$ cat src/rtl/alu_result_capture.sv
// alu_result_capture: two-entry skid stage capturing ALU results for writeback/branch logic
module alu_result_capture #(
  parameter int DW = 32,
  parameter int RW = 5,
  parameter int CW = 16
) (
  input  logic          clk,
  input  logic          rst,
  input  logic          flush,
  input  logic          in_valid,
  output logic          in_ready,
  input  logic [DW-1:0] in_result,
  input  logic          in_zero,
  input  logic [RW-1:0] in_rd,
  input  logic          in_regwrite,
  input  logic          in_branch,
  output logic          out_valid,
  input  logic          out_ready,
  output logic [DW-1:0] out_result,
  output logic          out_zero,
  output logic [RW-1:0] out_rd,
  output logic          out_regwrite,
  output logic          branch_taken,
  output logic [CW-1:0] acc_cnt,
  output logic [CW-1:0] zero_cnt
);
  localparam int EW = DW + RW + 3;
  // entry layout: {branch, regwrite, rd, zero, result}
  logic [EW-1:0] ent_in, head_q, head_d, skid_q, skid_d;
  logic          head_v_q, head_v_d, skid_v_q, skid_v_d;
  logic [CW-1:0] acc_cnt_q, acc_cnt_d, zero_cnt_q, zero_cnt_d;
  logic          accept, pop, to_skid;
  assign ent_in = {in_branch, in_regwrite, in_rd, in_zero, in_result};
  assign in_ready = !skid_v_q & !flush;
  always_comb begin
    accept = in_valid & in_ready;
    pop = head_v_q & out_ready;
    to_skid = accept & head_v_q & !pop;
    head_d = (skid_v_q & pop) ? skid_q : (accept & (!head_v_q | pop)) ? ent_in : head_q;
    skid_d = to_skid ? ent_in : skid_q;
    head_v_d = !flush & ((head_v_q & !pop) | accept | skid_v_q);
    skid_v_d = !flush & ((skid_v_q & !pop) | to_skid);
    acc_cnt_d = acc_cnt_q + {{(CW-1){1'b0}}, accept};
    zero_cnt_d = zero_cnt_q + {{(CW-1){1'b0}}, accept & in_zero};
  end
  always_ff @(posedge clk or posedge rst) begin
    if (rst) begin
      head_q <= '0;
      skid_q <= '0;
      head_v_q <= 1'b0;
      skid_v_q <= 1'b0;
      acc_cnt_q <= '0;
      zero_cnt_q <= '0;
    end else begin
      head_q <= head_d;
      skid_q <= skid_d;
      head_v_q <= head_v_d;
      skid_v_q <= skid_v_d;
      acc_cnt_q <= acc_cnt_d;
      zero_cnt_q <= zero_cnt_d;
    end
  end
  assign out_valid = head_v_q;
  assign out_result = head_q[DW-1:0];
  assign out_zero = head_q[DW];
  assign out_rd = head_q[DW+RW:DW+1];
  assign out_regwrite = head_q[DW+RW+1];
  assign branch_taken = head_v_q & head_q[EW-1] & head_q[DW];
  assign acc_cnt = acc_cnt_q;
  assign zero_cnt = zero_cnt_q;
endmodule

$ cat config.mk
export PLATFORM = asap7
export DESIGN_NAME = alu_result_capture
export DESIGN_NICKNAME = d
export VERILOG_FILES = /design/src/rtl/alu_result_capture.sv
export SDC_FILE = /design/constraint.sdc
export NUM_CORES = 1
export LEC_CHECK = 0
export BUFFER_PORTS_ARGS = -buffer_cell BUFx2_ASAP7_75t_R
export CELL_PAD_IN_SITES_DETAIL_PLACEMENT = 2
export CELL_PAD_IN_SITES_GLOBAL_PLACEMENT = 2
export CORE_UTILIZATION = 41
export CORNER = BC
export DETAILED_ROUTE_END_ITERATION = 8
export PLACE_DENSITY_LB_ADDON = 0.1
export SETUP_SLACK_MARGIN = 15.0
export SLEW_MARGIN = 20
export SYNTH_ARGS = -nofsm -noshare
export SYNTH_HDL_FRONTEND = slang
export SYNTH_SLANG_ARGS = --single-unit
$ cat constraint.sdc
# times in ps, capacitances in fF
create_clock -name clk -period 710 [get_ports clk]
set_input_delay 106.5 -clock clk [delete_from_list [all_inputs] [get_ports clk]]
set_output_delay 106.5 -clock clk [all_outputs]
set_load 5 [all_outputs]
==> reports/metrics.csv, run 1 <==
metric,value,unit
cell count of the worst hold path,2,
Hold Path Origin,zero_cnt[15]$_DFF_PP0_,
Mapped Avg Cell Area,0.139,um2
DRT iter0 DRCs,68,
root buffer cell,BUFx4,
Crit Path Class,flop to flop,
yosys warns,1,
core area,214,um2
final worst path period need,491,ps
Placement Cell Area,99.8,um2
area delta synth->final,17.5,%
cell types occupying the most area after synthesis,"DFFASRHQNx1 (48%), OA21x2 (9.2%), OR4x1 (5.8%), INVx1 (5.7%), BUFx2 (5.7%)",
via density per instance,6.55,
register bit total from synthesis,114,
Post-CTS Setup Repair Bufs,0,
"Max FO, Critical Path",44,
top post-synthesis cells by count,"INVx1 (117), DFFASRHQNx1 (114), OA21x2 (80)",
clock latency on the worst-skew pair,62,ps
GRT Util Overall,8.98,%
hold_buf cts,0,
Fin Setup TNS,0,ps
dominant cell type by area after synthesis,DFFASRHQNx1,
Die Height,16.7,um
FP Rows,54,
share of cells above drive strength 1,32.7,%
register area share after synthesis,48.5,%
total of max-cap violations,0,
non-filler cells in the finished layout,934,
pwr dens,8450,nW/um2
Max-slew headroom,26.0,%
Pleak,49.6,nW
CTS tree,done,
most frequent cell after synthesis,INVx1,
CP startpoint kind,flop,
Synth async-reset ratio,100,%
clock slew at reported path FFs,12,ps
fill cell count,1437,
fin area,105,um2
Boundary Pins,119,
PostCTS Resize Cnt,0,
n_diodes,0,
largest net degree at the start of global routing,82,
Worst Reg-to-Reg Cells,4,
VDD IR max,2.13,mV
first-pass GRT wire length,3.25,mm
Cells after Synth,642,
WL final,2.05,mm
DRC,0,
Worst R2R End,head_q[35]$_DFFE_PP0P_,
critical path data arrival time,535,ps
clock skew,3.89,ps
via count,6117,
Worst Hold End,zero_cnt[15]$_DFF_PP0_,
Post-Syn Area,89.1,um2
final worst path period share,69.1,%
PnR worst setup slack,219,ps
Placed Cells,902,
H-tree lvl count,4,
1st-pass router iterations,3,
Hold Fails Final Rpt,0,
Die X,16.7,um
RSZ-0062 raised after global routing,no,
DR WL/cell,2.19,um
vias in the first global route,6361,
setup slack at placement,227,ps
max-slew violations,0,
Initial Util,41.6,%
Bufs on Longest Clock Path,2,
Die ar.,280,um2
Least-Margin Pin Slew,237,ps
top cell type's share of synthesized area,48.5,%
detailed placement HPWL,1.39,mm
Unique masters post-synth,25,
min-delay worst type,flop to flop,
routability cong.,0.550,
Worst Path Required,754,ps
Setup crit end kind,flop,
layout net count,858,
TritonCTS Buffers,17,
clk sink count,114,
status,"complete, no violations",
Post-DRT Antenna Nets,0,
Synth Flop Type,DFFASRHQNx1,
worst r2r src,out_valid$_DFF_PP0_,
GRT overflow,0,
fmax,2040,MHz
Setup-failing EPs final,0,
R2R Setup Slk,219,ps
count of buffers from port buffering,118,
## stage by stage
step | util, % | total power [W] | hold WS (ps)
after floorplan | - | 0.000570 | 44.3
after global placement | 46.6 | 0.000609 | 42.0
after detailed placement | 46.6 | 0.000616 | 42.8
after CTS | 48.9 | 0.000891 | 43.2
after global routing | 48.9 | 0.000913 | 44.1
final | 48.9 | 0.000885 | 43.0
## cell type report
cell class                 instances  area [um2]  area share [%]
clock buffer                      20        3.89            3.72
clock inverter                    12       0.991           0.947
inverter                         118        5.19            4.96
multi-input combinational        327        34.4            32.9
sequential                       114        43.2            41.3
tap                              108        3.15            3.01
tie                              114        4.99            4.76
timing repair buffer             121        8.86            8.47
## flip-flops by register name, indices dropped and copies added, names as in the netlist
name / count
head_q: 40
skid_q: 40
acc_cnt: 16
zero_cnt: 16
out_valid: 1
skid_v_q: 1
## critical path, stage by stage (launching register included)
cell         delay (ps)
DFFASRHQNx1         137
OR2x2                43
AND4x1              111
NOR2x2              132
OAI21x1              30
## cell usage in the layout (no fill, tap or decap), types with 2 or more instances in the layout
master / count
OAI21x1: 42
BUFx8: 3
AO21x1: 2
XNOR2x2: 19
NAND2x1: 40
NOR2x1: 2
DFFASRHQNx1: 114
OR3x1: 50
TIEHIx1: 114
INVx3: 5
XNOR2x1: 9
INVx4: 6
OR4x1: 50
BUFx3: 3
AND4x1: 2
BUFx10: 16
OR5x1: 11
AND2x2: 4
INVx2: 2
OR2x2: 8
AND3x1: 3
OA21x2: 80
BUFx2: 118
INVx1: 116
## per-layer routing
| layer | wire (um) | track usage (%) | part of all wire [%] |
|---|---|---|---|
| M6 | 0 | 0 | 0 |
| M7 | 0 | 0 | 0 |
| M3 | 1060 | 18.9 | 52 |
| M5 | 63 | 2.45 | 3.1 |
| M4 | 150 | 3.71 | 7.3 |
| M2 | 778 | 18.9 | 38 |
## cells by family after synthesis
family          share of synthesized area [%]
buf+inv                                  12.9
simple gates                             18.3
compound gates                           15.1
flops                                    48.5
xor+xnor                                 5.18
other cells                            0.0491
## where the power goes
part	switching, W	internal, W
combinational	0.000148	0.000120
clock	0.000114	0.000161
sequential	0.0000534	0.000288
total	0.000316	0.000569
## how the worst max path moves through the flow
| stage | end | cells past startpoint | slack, ps | from |
|---|---|---|---|---|
| floorplan | acc_cnt[0]$_DFF_PP0_ | 1 | 393 | rst |
| global placement | head_q[23]$_DFFE_PP0P_ | 4 | 232 | out_valid$_DFF_PP0_ |
| detailed placement | head_q[14]$_DFFE_PP0P_ | 4 | 227 | out_valid$_DFF_PP0_ |
| CTS | head_q[29]$_DFFE_PP0P_ | 4 | 224 | out_valid$_DFF_PP0_ |
| global route | head_q[14]$_DFFE_PP0P_ | 4 | 203 | out_valid$_DFF_PP0_ |
| finish | head_q[35]$_DFFE_PP0P_ | 4 | 219 | out_valid$_DFF_PP0_ |
Note: power is estimated with default switching activity, not from simulation.
==> run 2, diff against run 1 <==
--- a/config.mk
+++ b/config.mk
@@ -8,7 +8,7 @@
 export BUFFER_PORTS_ARGS = -buffer_cell BUFx2_ASAP7_75t_R
 export CELL_PAD_IN_SITES_DETAIL_PLACEMENT = 2
 export CELL_PAD_IN_SITES_GLOBAL_PLACEMENT = 2
-export CORE_UTILIZATION = 41
+export CORE_UTILIZATION = 34
 export CORNER = BC
 export DETAILED_ROUTE_END_ITERATION = 8
 export PLACE_DENSITY_LB_ADDON = 0.1
==> constraint.sdc (replaced) <==
# times in ps, capacitances in fF
create_clock -name clk -period 400 [get_ports clk]
set_input_delay 60 -clock clk [delete_from_list [all_inputs] [get_ports clk]]
set_output_delay 60 -clock clk [all_outputs]
set_load 5 [all_outputs]
==> run 2 against run 1 <==
Compared with the run above:
- final cell count is 1.6% higher
- critical path depth stayed put
- register-to-register slack worse by 94 ps
- highest routed layer unchanged
==> reports/metrics.csv, run 2 (same netlist as run 1, synthesis figures left out) <==
metric,value,unit,change
"most common cell after layout, fill and taps aside",BUFx2,,unchanged
Crit Path Class,flop to output port,,was flop to flop
DRC,0,,unchanged
Hold Fails Final Rpt,0,,unchanged
GR Util M3,15.7,%,was 18.9%
via density per instance,6.54,,was 6.55
GRT overflow,0,,unchanged
FP Rows,59,,was 54
min-delay worst type,input pin to flop,,was flop to flop
Setup crit end kind,output port,,was flop
fin area,106,um2,was 105 um2
Fin Setup TNS,0,ps,unchanged
largest net degree at the start of global routing,115,,was 82
clock skew,3.73,ps,was 3.89 ps
Boundary Pins,119,,unchanged
first-pass GRT wire length,3.27,mm,was 3.25 mm
share of cells above drive strength 1,33.1,%,was 32.7%
CP peak stage delay,47,ps,was 137 ps
fill cell count,1622,,was 1437
CP startpoint kind,flop,,unchanged
grt peak-use layer,M2,,was M3
1st-pass router iterations,3,,unchanged
Die Height,18.2,um,was 16.7 um
DR WL/cell,2.20,um,was 2.19 um
WL final,2.09,mm,was 2.05 mm
Die X,18.2,um,was 16.7 um
clock latency on the worst-skew pair,62,ps,about the same
core area,257,um2,was 214 um2
clock slew at reported path FFs,11,ps,was 12 ps
Buf/Inv on CP,3,,was 0
Worst Path Required,340,ps,was 754 ps
Setup-failing EPs final,0,,unchanged
hold_buf cts,0,,unchanged
via count,6207,,was 6117
cells along the critical path,"BUFx3, OR3x1, INVx1, BUFx2",,"was OR2x2, AND4x1, NOR2x2, OAI21x1"
total of max-cap violations,0,,unchanged
max-slew violations,0,,unchanged
Post-DRT Antenna Nets,0,,unchanged
Placement Cell Area,101,um2,was 99.8 um2
Pleak,51.3,nW,was 49.6 nW
n_diodes,0,,unchanged
critical path data arrival time,215,ps,was 535 ps
RSZ-0062 raised after global routing,no,,unchanged
status,"complete, no violations",,unchanged
final worst path period need,275,ps,
final worst path period share,68.9,%,
Least-Margin Pin Slew,190,ps,was 237 ps
clk sink count,114,,unchanged
"Max FO, Critical Path",42,,was 44
layout net count,863,,was 858
DRT iter0 DRCs,127,,was 68
PostCTS Resize Cnt,0,,unchanged
TritonCTS Buffers,17,,unchanged
family with the most delay on the worst path,buffers and inverters,,was simple AND/OR/NAND/NOR gates
Bufs on Longest Clock Path,2,,unchanged
vias in the first global route,6281,,was 6361
largest registers,"head_q x40, skid_q x40",,unchanged
M2 Use GR,18.0,%,was 18.9%
Global Route M4 Usage,2.22,%,was 3.71%
pwr dens,15400,nW/um2,was 8450 nW/um2
Worst path slowest cell,DFFASRHQNx1,,unchanged
Initial Util,34.7,%,was 41.6%
VDD IR max,3.75,mV,was 2.13 mV
Post-CTS Setup Repair Bufs,0,,unchanged
fmax,3630,MHz,
GRT Util Overall,7.82,%,was 8.98%
area delta synth->final,19.3,%,was 17.5%
CTS tree,done,,unchanged
most frequent cells in the layout,"BUFx2 (120), INVx1 (116), DFFASRHQNx1 (114), TIEHIx1 (114), OA21x2 (80)",,"was BUFx2 (118), INVx1 (116), DFFASRHQNx1 (114), TIEHIx1 (114), OA21x2 (80)"
detailed placement HPWL,1.34,mm,was 1.39 mm
Max-slew headroom,40.7,%,was 26.0%
root buffer cell,BUFx4,,unchanged
H-tree lvl count,4,,unchanged
Fin Hold WS,11.6,ps,was 43.0 ps
count of buffers from port buffering,118,,unchanged
routability cong.,0.517,,was 0.550
Die ar.,331,um2,was 280 um2
run 2: cell types whose count changed in the layout (fill, tap and decap cells not counted), moves of 2 or more:
cell / before / now
BUFx12: 0 / 6
BUFx2: 118 / 120
BUFx3: 3 / 5
BUFx6f: 0 / 3
INVx3: 5 / 3
INVx4: 6 / 2
run 2: worst reg2reg max path, delay by kind of cell, from the launching register on:
family                 cells  stage delay (ps)
AND/OR/NAND/NOR            3              150
flip-flops                 1               47
buffers and inverters      1               45
AO/OA/AOI/OAI              1               18
run 2: cell type report:
type                            instances  area, um2  share of cell area, %
Multi-Input combinational cell        327       34.4                   32.3
Clock inverter                          5      0.394                  0.370
Tap cell                              118       3.44                   3.23
Inverter                              118       5.19                   4.88
Tie cell                              114       4.99                   4.69
Clock buffer                           27       5.26                   4.95
Sequential cell                       114       43.2                   40.6
Timing Repair Buffer                  126       9.48                   8.91
run 2: where the power goes:
part           internal (W)  total [W]  switching (W)
clock              0.000371   0.000562       0.000192
combinational      0.000214   0.000481       0.000267
sequential         0.000511   0.000598      0.0000869
run 2: metrics by stage:
stage	instances	setup slack [ps]	power, W	util [%]
2_1_floorplan	755	129	0.00101	-
3_3_place_gp	917	138	0.00108	39.2
3_5_place_dp	917	134	0.00109	39.2
4_1_cts	949	123	0.00165	41.4
5_1_grt	949	119	0.00169	41.4
6_report	949	125	0.00164	41.4
run 2: layer usage:
layer | wire (um) | vias up
M1 | - | 2280
M4 | 131 | 73
M3 | 1020 | 276
M7 | 0 | -
M5 | 72 | 0
M2 | 867 | 3578
M6 | 0 | 0
run 2: worst paths after layout:
kind	from	depth (start not counted)	to	slack, ps
worst min register to register	acc_cnt[15]$_DFF_PP0_	2	acc_cnt[15]$_DFF_PP0_	42
min in group asynchronous	rst	3	acc_cnt[14]$_DFF_PP0_	28
max in group asynchronous	rst	3	skid_q[10]$_DFFE_PP0P_	310
worst max register to register	out_valid$_DFF_PP0_	5	skid_q[10]$_DFFE_PP0P_	125
worst min-delay path	flush	2	out_valid$_DFF_PP0_	12
worst max-delay path	out_valid$_DFF_PP0_	4	branch_taken	125
==> run 3, diff against run 2 <==
--- a/config.mk
+++ b/config.mk
@@ -8,7 +8,7 @@
 export BUFFER_PORTS_ARGS = -buffer_cell BUFx2_ASAP7_75t_R
 export CELL_PAD_IN_SITES_DETAIL_PLACEMENT = 2
 export CELL_PAD_IN_SITES_GLOBAL_PLACEMENT = 2
-export CORE_UTILIZATION = 34
+export CORE_UTILIZATION = 38
 export CORNER = BC
 export DETAILED_ROUTE_END_ITERATION = 8
 export PLACE_DENSITY_LB_ADDON = 0.1
==> constraint.sdc (replaced) <==
# times in ps, capacitances in fF
create_clock -name clk -period 255 [get_ports clk]
set_input_delay 38.25 -clock clk [delete_from_list [all_inputs] [get_ports clk]]
set_output_delay 38.25 -clock clk [all_outputs]
set_load 5 [all_outputs]
==> run 3 against run 2 <==
Compared with the run above:
- the run now ends with hold timing unresolved
- global-route usage up 0.87 points
- count of clock-buffer cells in the layout unchanged
- clock skew about the same
- sequential share of layout area down 1.4 points
- worst hold slack worse by 13 ps
- sequential cell count unchanged
- non-clock buffer count up 50
- final cell count up 4.6%
- sequential power up 57%
- combinational power up 61%
- cell area up 3.5%
- routed wire length up 2.1%
==> reports/metrics.csv, run 3 (same netlist as run 1, synthesis figures left out) <==
metric,value,unit,change
status,finished with violations,,"was complete, no violations"
failing checks,hold timing,,
count of buffers from port buffering,118,,unchanged
FP Rows,56,,was 59
Placed Cells,918,,was 917
first-pass GRT wire length,3.38,mm,was 3.27 mm
1st-pass router iterations,4,,was 3
GRT overflow,0,,unchanged
WL final,2.13,mm,was 2.09 mm
detailed placement HPWL,1.41,mm,was 1.34 mm
Die X,17.3,um,was 18.2 um
Net Sw Frac,33.4,%,was 33.3%
RSZ-0062 raised after global routing,no,,unchanged
CP startpoint kind,flop,,unchanged
cell internal pwr,0.00171,W,was 0.00110 W
Worst Path Required,217,ps,was 340 ps
total of max-cap violations,0,,unchanged
fin area,110,um2,was 106 um2
pwr dens,23400,nW/um2,was 15400 nW/um2
Setup-failing EPs final,0,,unchanged
Fin Setup TNS,0,ps,unchanged
DR WL M4,154,um,was 131 um
Clk pwr share,33.4,%,was 34.3%
WL M3,1.08,mm,was 1.02 mm
TritonCTS Buffers,17,,unchanged
Die ar.,300,um2,was 331 um2
H-tree lvl count,4,,unchanged
n_diodes,0,,unchanged
root buffer cell,BUFx4,,unchanged
share of cells above drive strength 1,36.9,%,was 33.1%
area delta synth->final,23.5,%,was 19.3%
Hold Fails Final Rpt,6,,was 0
clk sink count,114,,unchanged
routability cong.,0.518,,was 0.517
part of the power in registers,36.4,%,was 36.5%
fmax,4360,MHz,
max-slew violations,0,,unchanged
CTS tree,done,,unchanged
Pleak,54.3,nW,was 51.3 nW
Setup crit end kind,output port,,unchanged
Placement Cell Area,101,um2,about the same
switching pwr,0.000861,W,was 0.000546 W
critical path data arrival time,191,ps,was 215 ps
"most common cell after layout, fill and taps aside",BUFx2,,unchanged
layout net count,913,,was 863
Comb power frac,30.2,%,was 29.3%
clock latency on the worst-skew pair,62,ps,about the same
Initial Util,38.6,%,was 34.7%
Die Height,17.3,um,was 18.2 um
clock skew,3.77,ps,was 3.73 ps
Post-DRT Antenna Nets,0,,unchanged
DR WL/cell,2.15,um,was 2.20 um
clock slew at reported path FFs,11,ps,about the same
vias in the first global route,6660,,was 6281
most frequent cells in the layout,"BUFx2 (163), INVx1 (116), DFFASRHQNx1 (114), TIEHIx1 (114), OA21x2 (80)",,"was BUFx2 (120), INVx1 (116), DFFASRHQNx1 (114), TIEHIx1 (114), OA21x2 (80)"
Max-slew headroom,63.9,%,was 40.7%
core area,231,um2,was 257 um2
via count,6408,,was 6207
min-delay worst type,input pin to async pin,,was input pin to flop
VDD IR max,6.86,mV,was 3.75 mV
final worst path period share,90.0,%,
Bufs on Longest Clock Path,2,,unchanged
final worst path period need,229,ps,
largest registers,"head_q x40, skid_q x40",,unchanged
Fin Hold WS,-0.979,ps,was 11.6 ps
DRC,0,,unchanged
largest net degree at the start of global routing,81,,was 115
non-filler cells in the finished layout,993,,was 949
M2 Wirelength,847,um,was 867 um
Least-Margin Pin Slew,115,ps,was 190 ps
"Max FO, Critical Path",41,,was 42
Crit Path Class,flop to output port,,unchanged
via density per instance,6.45,,was 6.54
Boundary Pins,119,,unchanged
DRT iter0 DRCs,95,,was 127
R2R Setup Slk,33,ps,was 125 ps
GRT Util Overall,8.69,%,was 7.82%
[run 3: area by class of cell]
cell class	count	area [um2]
inverters	118	5.19
repair buffers	176	13.5
well taps	112	3.27
flip-flops and latches	114	43.2
clock buffers	27	5.10
multi-input cells	327	34.4
fillers	1549	121
tie cells	114	4.99
clock inverters	5	0.423
[run 3: power by group through the flow]
stage | combinational (W) | sequential, W | clock [W]
global route | 0.000811 | 0.000949 | 0.000890
finish | 0.000776 | 0.000938 | 0.000860
CTS | 0.000782 | 0.000940 | 0.000870
floorplan | 0.000665 | 0.000917 | 0
detailed placement | 0.000763 | 0.000950 | 0
global placement | 0.000755 | 0.000944 | 0
[run 3: timing repair]
item / 4_1_cts / 5_1_grt
setup endpoints to repair: 1 / 1
endpoints found under the hold margin: 42 / 0
setup buffers: 0 / 1
resized for setup: 5 / 0
pin swaps: 0 / 0
cloned: 0 / 0
hold buffers: 42 / 0
[run 3: per-stage QoR]
step	util [%]	power [W]	hold WS [ps]	worst slack, ps
after floorplan	-	0.00158	34.0	64.9
after global placement	43.9	0.00170	42.2	48.0
after detailed placement	43.9	0.00171	42.9	45.2
after CTS	47.6	0.00259	1.35	16.8
after global routing	47.7	0.00265	1.88	17.6
final	47.7	0.00257	-0.979	25.5
[run 3: layer usage]
| layer | global-route usage, % | part of all wire, % | up-vias |
|---|---|---|---|
| M1 | - | - | 2380 |
| M2 | 19.2 | 40 | 3671 |
| M3 | 18.2 | 50 | 290 |
| M4 | 3.02 | 7.2 | 67 |
| M5 | 2.00 | 2.5 | 0 |
| M6 | 0 | 0 | 0 |
| M7 | 0 | 0 | - |
[run 3: path summary, 6_finish.rpt]
kind	start	endpoint	cells past startpoint
setup / recovery	out_valid$_DFF_PP0_	branch_taken	4
hold / removal	rst	skid_q[32]$_DFFE_PP0P_	2
max in group asynchronous	rst	head_q[24]$_DFFE_PP0P_	3
setup reg to reg	out_valid$_DFF_PP0_	skid_q[24]$_DFFE_PP0P_	6
min in group clk	in_result[18]	skid_q[18]$_DFFE_PP0P_	3
hold reg to reg	zero_cnt[15]$_DFF_PP0_	zero_cnt[15]$_DFF_PP0_	2
[run 3: worst max-delay path, stage by stage, from the launching register on]
cell and delay (ps):
DFFASRHQNx1 46, BUFx10 28, OR3x1 25, INVx1 7
BUFx2 19
